## src/rtl/sema_wr_arbiter.sv

```systemverilog
// Round-robin write arbiter in front of the sema bit-semaphore pair: one write per grant,
// then a COOLDOWN hold so is_empty settles. Optional grant counters under SEMA_WR_ARB_STATS_EN.
module sema_wr_arbiter #(
  parameter int unsigned COOLDOWN = 2
) (
  input  logic        clk_s,
  input  logic        rst_s,
  input  logic        req_A_s,
  input  logic        data_A_s,
  output logic        gnt_A_s,
  input  logic        req_B_s,
  input  logic        data_B_s,
  output logic        gnt_B_s,
  input  logic        is_empty_A_s,
  input  logic        is_empty_B_s,
  output logic        sema_write_o_s_A,
  output logic        sema_data_o_s_A,
  output logic        sema_write_o_s_B,
  output logic        sema_data_o_s_B,
`ifdef SEMA_WR_ARB_STATS_EN
  output logic [15:0] gnt_cnt_A_s,
  output logic [15:0] gnt_cnt_B_s,
`endif
  output logic        busy_s
);

  localparam logic [3:0] CoolInit = 4'(COOLDOWN);

  typedef enum logic [1:0] {StIdle, StGrant, StCool} state_e;

  state_e     state_q, state_d;
  logic       last_q, last_d;    // 0 = A, 1 = B
  logic       sel_q, sel_d;
  logic       wdata_q, wdata_d;
  logic [3:0] cnt_q, cnt_d;
  logic       elig_a, elig_b, pick;
  logic       gnt_a_d, gnt_b_d, dat_a_d, dat_b_d, busy_d;

  assign elig_a = req_A_s & is_empty_A_s;
  assign elig_b = req_B_s & is_empty_B_s;
  // On a tie the requester that did not win last time goes first.
  assign pick   = (elig_a && elig_b) ? ~last_q : elig_b;

  always_ff @(posedge clk_s or posedge rst_s) begin
    if (rst_s) begin
      state_q <= StIdle;
      last_q  <= 1'b1;
      sel_q   <= 1'b0;
      wdata_q <= 1'b0;
      cnt_q   <= 4'd0;
    end else begin
      state_q <= state_d;
      last_q  <= last_d;
      sel_q   <= sel_d;
      wdata_q <= wdata_d;
      cnt_q   <= cnt_d;
    end
  end

  always_comb begin
    state_d = state_q;
    last_d  = last_q;
    sel_d   = sel_q;
    wdata_d = wdata_q;
    cnt_d   = cnt_q;
    unique case (state_q)
      StIdle: begin
        if (elig_a || elig_b) begin
          sel_d   = pick;
          wdata_d = pick ? data_B_s : data_A_s;
          state_d = StGrant;
        end
      end
      StGrant: begin
        last_d  = sel_q;
        cnt_d   = CoolInit;
        state_d = StCool;
      end
      StCool: begin
        cnt_d = cnt_q - 4'd1;
        if (cnt_q == 4'd1) state_d = StIdle;
      end
      default: state_d = StIdle;
    endcase
  end

  // Outputs are computed from the next state so they are registered yet aligned with GRANT.
  always_comb begin
    gnt_a_d = (state_d == StGrant) && !sel_d;
    gnt_b_d = (state_d == StGrant) && sel_d;
    dat_a_d = gnt_a_d & wdata_d;
    dat_b_d = gnt_b_d & wdata_d;
    busy_d  = (state_d != StIdle);
  end

  always_ff @(posedge clk_s or posedge rst_s) begin
    if (rst_s) begin
      gnt_A_s          <= 1'b0;
      gnt_B_s          <= 1'b0;
      sema_write_o_s_A <= 1'b0;
      sema_write_o_s_B <= 1'b0;
      sema_data_o_s_A  <= 1'b0;
      sema_data_o_s_B  <= 1'b0;
      busy_s           <= 1'b0;
    end else begin
      gnt_A_s          <= gnt_a_d;
      gnt_B_s          <= gnt_b_d;
      sema_write_o_s_A <= gnt_a_d;
      sema_write_o_s_B <= gnt_b_d;
      sema_data_o_s_A  <= dat_a_d;
      sema_data_o_s_B  <= dat_b_d;
      busy_s           <= busy_d;
    end
  end

`ifdef SEMA_WR_ARB_STATS_EN
  always_ff @(posedge clk_s or posedge rst_s) begin
    if (rst_s) begin
      gnt_cnt_A_s <= 16'd0;
      gnt_cnt_B_s <= 16'd0;
    end else if (state_q == StGrant) begin
      if (!sel_q && gnt_cnt_A_s != 16'hffff) gnt_cnt_A_s <= gnt_cnt_A_s + 16'd1;
      if (sel_q && gnt_cnt_B_s != 16'hffff) gnt_cnt_B_s <= gnt_cnt_B_s + 16'd1;
    end
  end
`endif

endmodule

```

## config.mk

```make
export PLATFORM = asap7
export DESIGN_NAME = sema_wr_arbiter
export DESIGN_NICKNAME = d
export VERILOG_FILES = /design/src/rtl/sema_wr_arbiter.sv
export SDC_FILE = /design/constraint.sdc
export NUM_CORES = 1
export LEC_CHECK = 0
export ABC_AREA = 1
export BUFFER_PORTS_ARGS = -buffer_cell BUFx2_ASAP7_75t_R
export CORE_UTILIZATION = 48
export CORNER = TC
export CTS_CLUSTER_DIAMETER = 25
export DETAILED_ROUTE_END_ITERATION = 8
export GPL_ROUTABILITY_DRIVEN = 0
export PLACE_DENSITY_LB_ADDON = 0.3
export SLEW_MARGIN = 20
export SYNTH_ARGS = -nofsm -noshare
export SYNTH_HDL_FRONTEND = slang
export SYNTH_SLANG_ARGS = --single-unit
```

## constraint.sdc

```tcl
# times in ps, capacitances in fF
create_clock -name clk_s -period 210 [get_ports clk_s]
set_input_delay 42 -clock clk_s [delete_from_list [all_inputs] [get_ports clk_s]]
set_output_delay 42 -clock clk_s [all_outputs]
set_load 2 [all_outputs]
```

==> impl_metrics.json, run 1 <==
{
  "status": "complete, no violations",
  "place_inst": 127,
  "io_pins": 15,
  "overflow": 0,
  "worstPathMaxFanout": 6,
  "post-route-min-period_ps": 204,
  "worstPathArrival_ps": 227,
  "post_route_cells_drive_above_1_share_pct": 26.5,
  "final.setup.tns_ps": 0,
  "fp-row-count": 16,
  "setup_viol": 0,
  "drc": 0,
  "reg2regPathDepth": 4,
  "antenna_cells": 0,
  "clock_skew_ps": 2.53,
  "drt-total-wl_um": 135,
  "synth_area_sq_um": 10.2,
  "crit_end": "sema_data_o_s_B",
  "cpPeakStageDelay_ps": 83,
  "h-tree-depth": 1,
  "synth_top_cell_by_area": "DFFASRHQNx1",
  "numCtsBuffers": 3,
  "hpwlAfterDp_um": 117,
  "p_leak_nw": 7.41,
  "path_buf_inv": 0,
  "startpoint_type": "flip-flop",
  "area_delta_synth_final_pct": 24.0,
  "grt_util_all_layers_pct": 4.68,
  "ctsResizeCount": 0,
  "grt_max_degree": 15,
  "hp-class": "in -> reg",
  "ff2ff_setup_slack_ps": 6,
  "final_hold_viol_count": 0,
  "startpoint": "state_q[0]",
  "numPortBuffers": 14,
  "stdcell_count": 130,
  "final_nets": 108,
  "synth_seq_cells": 14,
  "wl_per_cell_um": 1.04,
  "cts.sinks": 14,
  "ys_types": 18,
  "seq_area_frac_synth_pct": 52.1,
  "num_vias": 611,
  "grt_pass1_wl_um": 253,
  "swShare_pct": 37.6,
  "p_per_area_nw_per_um2": 23900,
  "rsz0062_at_grt": "no",
  "placed_area_sq_um": 12.4,
  "postCtsSetupBuffers": 0,
  "fin_total_pwr_w": 0.000302,
  "clk_path_buf_depth": 2,
  "intPower_w": 0.000189,
  "path_clk_slew_ps": 23,
  "core_area_sq_um": 19.6,
  "yosysWarnings": 1,
  "seqPwrFrac_pct": 45.0,
  "peakVddDrop_v": 0.00678,
  "synth_area_per_cell_sq_um": 0.144,
  "power.share.clock_pct": 12.2,
  "max_freq_mhz": 4900,
  "hold_buffers": 0,
  "clkLatencyLatePin_ps": 41,
  "yosys-top-cells-area": "DFFASRHQNx1 52%, INVx1 6.9%, NOR2x1 6.9%, OAI21x1 5.7%, NAND2x1 4.3%",
  "power_switching_w": 0.000114,
  "max_cap_violations": 0,
  "drv_slew": 0,
  "worst_r2r_endpoint": "sema_data_o_s_B",
  "max_slew_margin_pct": 62.9,
  "crit_cells": 4,
  "cp_slowest_cell": "DFFASRHQNx1",
  "synth_top_area_share_pct": 52.1,
  "first_pass_iters": 2,
  "ctsRootBufferMaster": "BUFx2",
  "min_from": "data_A_s",
  "required_ps": 233,
  "crit_type": "reg -> reg",
  "critical_path.top_delay_family": "flip-flops",
  "ant_nets": 0,
  "cts_tree": "built",
  "crit_chain": "AND2x4 > OA21x2 > OR2x6 > AOI21x1",
  "start_util_pct": 52.0,
  "end_kind": "flip-flop",
  "r2r-start": "state_q[0]",
  "syn_inst": 71,
  "drt_iter0_drc": 21,
  "min_period_over_period_pct": 97.2,
  "drt-vias-per-instance": 4.70,
  "final_area_sq_um": 12.6,
  "die_x_um": 6.61,
  "first_global_vias": 610,
  "dieHeight_um": 6.61,
  "dieArea_sq_um": 43.7,
  "worst_pin_slew_ps": 119,
  "power_frac_comb_pct": 42.7
}
[cells in the mapped netlist]
cell type     n
AO21x1        4
NAND2x2       1
BUFx2         2
TIEHIx1       1
AND2x4        2
OA21x2        3
AOI21x1       2
NOR2x1        8
BUFx6f        1
OAI21x1       5
NAND2x1       5
AND2x2        2
NAND3x1       1
DFFASRHQNx1  14
INVx1        16
OR2x6         1
AND3x1        2
AND5x1        1
[flip-flops by register name, indices dropped and copies added (netlist names)]
signal / cells
busy_s: 1
cnt_q: 4
last_q: 1
sel_q: 1
sema_data_o_s_A: 1
sema_data_o_s_B: 1
sema_write_o_s_A: 1
sema_write_o_s_B: 1
state_q: 2
wdata_q: 1
[cells in the final DEF, fill, tap and decap left out]
master,count
NAND2x2,1
OR2x6,1
NAND2x1,5
AND2x2,2
INVx1,16
NOR2x1,8
NAND3x1,1
OA21x2,3
DFFASRHQNx1,14
AO21x1,4
AOI21x1,2
TIEHIx1,14
AND2x4,2
AND5x1,1
BUFx2,17
OAI21x1,5
AND3x1,2
[power groups by stage]
stage / sequential, W / combinational, W / clock, W
3_5_place_dp: 0.000139 / 0.000130 / 0
2_1_floorplan: 0.000135 / 0.000116 / 0
3_3_place_gp: 0.000138 / 0.000128 / 0
6_report: 0.000136 / 0.000129 / 0.0000370
4_1_cts: 0.000136 / 0.000130 / 0.0000380
5_1_grt: 0.000139 / 0.000136 / 0.0000410
[tightest hold or removal path: cells and delay by family]
family        cells  cell delay [ps]
simple gates      1               12
buf+inv           2               25
[through the flow]
stage                     hold WS (ps)  util, %  setup WS (ps)
after floorplan                   50.2        -           6.03
after global placement            60.2     63.4           9.29
after detailed placement          61.6     63.4           6.08
after CTS                         21.7     64.5           6.58
after global routing              21.5     64.5           2.50
final                             22.1     64.5           5.83
[cells by family after synthesis]
logic type / Yosys count / synth area share [%]
compound gates: 14 / 14.4
buf+inv: 19 / 9.73
flops: 14 / 52.1
other cells: 1 / 0.429
simple gates: 23 / 23.3
[area by class of cell]
cell class              instances  area (sq um)
well taps                      32         0.933
tie cells                      14         0.612
multi-input cells              37          3.85
repair buffers                 14          1.02
flip-flops and latches         14          5.31
fillers                       116          6.95
inverters                      16         0.700
clock buffers                   3         0.219
[per-layer routing]
layer | routed length [um] | up-vias | track usage [%]
M1 | - | 253 | -
M2 | 49 | 316 | 9.25
M3 | 63 | 33 | 8.98
M4 | 16 | 9 | 2.55
M5 | 5 | 0 | 2.31
M6 | 0 | 0 | 0
M7 | 0 | - | 0
[worst min path at each step]
stage | end | slack, ps | cells after the start
after floorplan | busy_s | 50 | 1
after global placement | sel_q | 60 | 1
after detailed placement | sel_q | 62 | 1
after CTS | sema_data_o_s_A | 22 | 3
after global routing | sema_data_o_s_A | 22 | 3
final | sema_data_o_s_A | 22 | 3
No activity file was read; power rests on OpenSTA's default activity.
==> run 2, diff against run 1 <==
- CELL_PAD_IN_SITES_DETAIL_PLACEMENT: not set -> 1
- CELL_PAD_IN_SITES_GLOBAL_PLACEMENT: not set -> 1
- CORE_UTILIZATION: 48 -> 38
- HOLD_SLACK_MARGIN: not set -> 6.0
==> run 2 against run 1 <==
- clock-buffer cell count increased by 1
- sequential cell count unchanged
- final cell count up 4.6%
==> impl_metrics.json, run 2 (same netlist as run 1, synthesis figures left out) <==
{
  "seq_area_sq_um": 5.31,
  "nFillCells": 181,
  "swShare_pct": 36.5,
  "r2r-start": "state_q[1]",
  "worst_r2r_endpoint": "sema_data_o_s_B",
  "startpoint_type": "flip-flop",
  "clk_path_buf_depth": 2,
  "drc": 0,
  "post_route_cells_drive_above_1_share_pct": 28.0,
  "max_freq_mhz": 5120,
  "worstPathMaxFanout": 6,
  "min_path_cells": 3,
  "final_util_pct": 52.2,
  "io_pins": 15,
  "final.setup.tns_ps": 0,
  "final_hold_viol_count": 0,
  "hp-class": "in -> reg",
  "top_register": "cnt_q",
  "max_cap_violations": 0,
  "path_clk_slew_ps": 27,
  "clock_skew_ps": 3.76,
  "cts_tree": "built",
  "numPortBuffers": 14,
  "rsz0062_at_grt": "no",
  "final_nets": 109,
  "first_pass_iters": 2,
  "largest_register_ffs": 4,
  "p_per_area_nw_per_um2": 24900,
  "hold_buffers": 0,
  "end_kind": "flip-flop",
  "drt_iter0_drc": 6,
  "min_period_over_period_pct": 93.0,
  "cts.sinks": 14,
  "h-tree-depth": 1,
  "ff2ff_setup_slack_ps": 15,
  "antenna_cells": 0,
  "post-place-ws_ps": 16.3,
  "dieArea_sq_um": 51.5,
  "drt-vias-per-instance": 4.74,
  "power.share.clock_pct": 17.3,
  "hold_slack_ps": 21.5,
  "ant_nets": 0,
  "grt_max_degree": 15,
  "first_global_vias": 682,
  "num_vias": 644,
  "area_delta_synth_final_pct": 27.8,
  "min_from": "data_A_s",
  "post-route-min-period_ps": 195,
  "worstPathArrival_ps": 220,
  "dieHeight_um": 7.18,
  "start_util_pct": 40.9,
  "ctsRootBufferMaster": "BUFx2",
  "intPower_w": 0.000206,
  "multi_input_area_sq_um": 3.85,
  "required_ps": 235,
  "wl_per_cell_um": 1.19,
  "p_leak_nw": 7.79,
  "clkLatencyLatePin_ps": 43,
  "drt-total-wl_um": 162,
  "fp-row-count": 18,
  "overflow": 0,
  "grt_pass1_wl_um": 283,
  "die_x_um": 7.18,
  "peakVddDrop_v": 0.00835,
  "worst_pin_slew_ps": 120,
  "power_frac_comb_pct": 41.2,
  "postCtsSetupBuffers": 0,
  "numCtsBuffers": 3,
  "max_slew_margin_pct": 62.5,
  "hpwlAfterDp_um": 140,
  "ctsResizeCount": 0,
  "layout_commonest_cell": "BUFx2",
  "seqPwrFrac_pct": 41.5,
  "crit_type": "reg -> reg",
  "fin_ws_ps": 14.7,
  "reg2regPathDepth": 4,
  "setup_viol": 0,
  "drv_slew": 0,
  "final_cell_mix": "17 x BUFx2, 16 x INVx1, 14 x DFFASRHQNx1, 14 x TIEHIx1, 8 x NOR2x1",
  "hold_end": "sema_data_o_s_A",
  "reg_top3": "cnt_q x4, state_q x2",
  "status": "complete, no violations",
  "core_area_sq_um": 24.9,
  "grt_util_all_layers_pct": 4.44,
  "power_switching_w": 0.000118
}
-- run 2: cell types whose count changed in the layout (fill, tap and decap cells not counted) --
| cell | change |
|---|---|
| BUFx3 | +1 |
| BUFx8 | +1 |
-- run 2: critical path, cell delays in order, from the launching register on --
cell and delay, ps:
DFFASRHQNx1 75, AND2x4 28, OA21x2 33, OAI21x1 24, AOI21x1 15
-- run 2: final cells by class --
| cell class | count | share of cell area [%] |
|---|---|---|
| inverter | 16 | 5.38 |
| tie | 14 | 4.70 |
| clock buffer | 4 | 3.02 |
| timing repair buffer | 15 | 8.51 |
| multi-input combinational | 37 | 29.6 |
| sequential | 14 | 40.8 |
| tap | 36 | 8.06 |
-- run 2: per-stage QoR --
step / total power [W] / cell area (sq um) / instances
after global routing: 0.000337 / 13.0 / 136
after global placement: 0.000270 / 12.6 / 132
after detailed placement: 0.000272 / 12.6 / 132
after floorplan: 0.000251 / 10.8 / 84
final: 0.000325 / 13.0 / 136
after CTS: 0.000327 / 13.0 / 136
-- run 2: power by group through the flow --
stage	registers [W]	logic, W	clock network (W)
floorplan	0.000135	0.000116	0
finish	0.000135	0.000134	0.0000561
detailed placement	0.000137	0.000135	0
global placement	0.000136	0.000133	0
CTS	0.000135	0.000135	0.0000570
global route	0.000137	0.000142	0.0000584
-- run 2: how the worst max path moves through the flow --
stage	start	end	slack (ps)	cells after the start
after floorplan	state_q[0]	sema_data_o_s_B	6	5
after global placement	state_q[1]	sema_data_o_s_B	20	4
after detailed placement	state_q[1]	sema_data_o_s_B	16	4
after CTS	state_q[1]	sema_data_o_s_B	15	4
after global routing	state_q[1]	sema_data_o_s_B	9	4
final	state_q[1]	sema_data_o_s_B	15	4
-- run 2: layer usage --
layer / wire, um / track usage, % / vias to the layer above / share of wire (%)
M1: - / - / 256 / -
M2: 61 / 8.26 / 359 / 38
M3: 79 / 9.06 / 20 / 49
M4: 13 / 2.05 / 9 / 8.0
M5: 7 / 2.51 / 0 / 4.3
M6: 0 / 0 / 0 / 0
M7: 0 / 0 / - / 0
==> run 3, diff against run 2 <==
- ABC_AREA: 1 -> 0
- CORE_UTILIZATION: 38 -> 39
==> run 3 against run 2 <==
- die area decreased by 0.33%
- design area increased by 1.5%
- core utilization increased by 0.76 points
- wire length increased by 17%
- non-clock buffer count increased by 1
- highest routed layer unchanged
==> impl_metrics.json, run 3 <==
{
  "numCtsBuffers": 3,
  "hp-class": "in -> reg",
  "peakVddDrop_v": 0.00903,
  "ys.flop_type": "DFFASRHQNx1",
  "largest_register_ffs": 4,
  "grt_most_used_layer": "M3",
  "min_from": "data_A_s",
  "hpwlAfterDp_um": 150,
  "ys_top_cells_by_count": "14 x DFFASRHQNx1, 14 x INVx1, 7 x NAND2x1",
  "max_freq_mhz": 4910,
  "use_m2_pct": 9.86,
  "min_period_over_period_pct": 96.9,
  "numPortBuffers": 14,
  "cts.sinks": 14,
  "num_vias": 709,
  "final_cell_mix": "17 x BUFx2, 14 x INVx1, 14 x DFFASRHQNx1, 14 x TIEHIx1, 7 x NAND2x1",
  "reg2regPathDepth": 5,
  "post-route-min-period_ps": 204,
  "drt-total-wl_um": 189,
  "grt_max_degree": 15,
  "ant_nets": 0,
  "clk_path_buf_depth": 2,
  "status": "complete, no violations",
  "path_clk_slew_ps": 26,
  "synth_seq_cells": 14,
  "startpoint_type": "flip-flop",
  "core_area_sq_um": 24.9,
  "hold_buffers": 0,
  "fp-row-count": 18,
  "worstPathMaxFanout": 6,
  "synth_area_sq_um": 10.4,
  "dieArea_sq_um": 51.4,
  "p_per_area_nw_per_um2": 26300,
  "required_ps": 237,
  "crit_path_frequent_cell": "NAND2x1",
  "crit_type": "reg -> reg",
  "setup_viol": 0,
  "ff2ff_setup_slack_ps": 6,
  "postCtsSetupBuffers": 0,
  "drc": 0,
  "final_nets": 110,
  "post-place-ws_ps": 10.7,
  "drt_iter0_drc": 2,
  "area_delta_synth_final_pct": 26.9,
  "drv_slew": 0,
  "rsz0062_at_grt": "no",
  "top_register": "cnt_q",
  "synth_top_cell_by_area": "DFFASRHQNx1",
  "clkLatencyLatePin_ps": 42,
  "clock_skew_ps": 2.23,
  "grt_pass1_wl_um": 316,
  "end_kind": "flip-flop",
  "post_route_cells_drive_above_1_share_pct": 33.7,
  "crit_chain": "BUFx3 > INVx3 > NAND2x1 > NAND2x1 > OA21x2",
  "cp_slowest_cell": "DFFASRHQNx1",
  "globalRoutem4Util_pct": 1.82,
  "hold_end": "sema_data_o_s_A",
  "ctsResizeCount": 0,
  "max_slew_margin_pct": 62.6,
  "layout_commonest_cell": "BUFx2",
  "wl_per_cell_um": 1.38,
  "groute.layer.m3.usage_pct": 10.1,
  "start_util_pct": 41.8,
  "ys_types": 26,
  "final_util_pct": 53.0,
  "yosys-top-cells-area": "DFFASRHQNx1 51%, INVx1 5.9%, NAND2x1 5.9%, AO21x1 3.4%, OA211x2 3.4%",
  "syn_inst": 72,
  "final_hold_viol_count": 0,
  "first_pass_iters": 2,
  "synth_top_area_share_pct": 51.0,
  "overflow": 0,
  "r2r-start": "state_q[0]",
  "synth_area_per_cell_sq_um": 0.145,
  "reg_top3": "cnt_q x4, state_q x2",
  "worst_pin_slew_ps": 120,
  "worstPathArrival_ps": 231,
  "seq_area_frac_synth_pct": 51.0,
  "yosysWarnings": 1,
  "cpPeakStageDelay_ps": 82,
  "ctsRootBufferMaster": "BUFx2",
  "min_path_cells": 2,
  "dieHeight_um": 7.17,
  "p_leak_nw": 8.35,
  "grt_util_all_layers_pct": 5.07,
  "hold_slack_ps": 16.4,
  "die_x_um": 7.17,
  "final.setup.tns_ps": 0,
  "first_global_vias": 732,
  "drt-vias-per-instance": 5.18,
  "antenna_cells": 0,
  "max_cap_violations": 0,
  "h-tree-depth": 1,
  "synth-async-reset-ratio_pct": 100,
  "cts_tree": "built",
  "worst_r2r_endpoint": "last_q",
  "fin_ws_ps": 6.44,
  "io_pins": 15
}
run 3: changes by cell type in the layout (fill, tap and decap cells not counted), sizes merged, moves of 2 or more:
| cell | previous run | this run |
|---|---|---|
| AND2 | 4 | 1 |
| AND4 | 0 | 3 |
| NOR2 | 8 | 1 |
| OA211 | 0 | 3 |
| OAI21 | 5 | 3 |
| OR3 | 0 | 3 |
run 3: metal layers:
| metal | wire length, um | share of wire, % | up-vias |
|---|---|---|---|
| M2 | 70 | 37 | 388 |
| M3 | 95 | 50 | 35 |
| M6 | 0 | 0 | 0 |
| M4 | 13 | 6.9 | 13 |
| M1 | - | - | 273 |
| M5 | 9 | 4.8 | 0 |
| M7 | 0 | 0 | - |
run 3: kinds of logic (layout without fill, tap and decap cells):
kind of cell | Yosys count | after routing | share of synthesized area (%)
and+or+nand+nor | 20 | 20 | 19.5
AOI/OAI and AO/OA | 16 | 16 | 16.2
other | 1 | 14 | 0.420
DFF | 14 | 14 | 51.0
xor gates and xnor gates | 1 | 1 | 1.54
buffers and inverters | 20 | 36 | 11.3
run 3: power breakdown:
part	internal, W	total [W]	switching (W)
sequential	0.000111	0.000139	0.0000282
combinational	0.0000770	0.000151	0.0000743
clock	0.0000305	0.0000561	0.0000256
run 3: stage by stage:
step	total power [W]	instance area, sq um	instances
3_3_place_gp	0.000289	12.8	133
5_1_grt	0.000360	13.2	137
2_1_floorplan	0.000271	11.0	85
4_1_cts	0.000348	13.2	137
3_5_place_dp	0.000293	12.8	133
6_report	0.000347	13.2	137
run 3: critical path, delay by kind of cell, from the launching register on:
| kind | cells | cell delay [ps] |
|---|---|---|
| AOI/OAI and AO/OA | 1 | 23 |
| DFF | 1 | 82 |
| buffers and inverters | 2 | 51 |
| and+or+nand+nor | 2 | 32 |
run 3: worst max-delay path by stage:
stage | startpoint | end | slack [ps] | cells after the start
after floorplan | state_q[1] | sema_data_o_s_A | 20 | 6
after global routing | state_q[0] | last_q | 0.5 | 5
final | state_q[0] | last_q | 6 | 5
after CTS | state_q[0] | last_q | 6 | 5
after global placement | state_q[0] | last_q | 14 | 5
after detailed placement | state_q[0] | last_q | 11 | 5
run 3: cell type report:
class	count	area (sq um)
fillers	196	11.7
flip-flops and latches	14	5.31
multi-input cells	37	3.88
repair buffers	16	1.20
well taps	36	1.05
inverters	16	0.773
tie cells	14	0.612
clock buffers	4	0.394
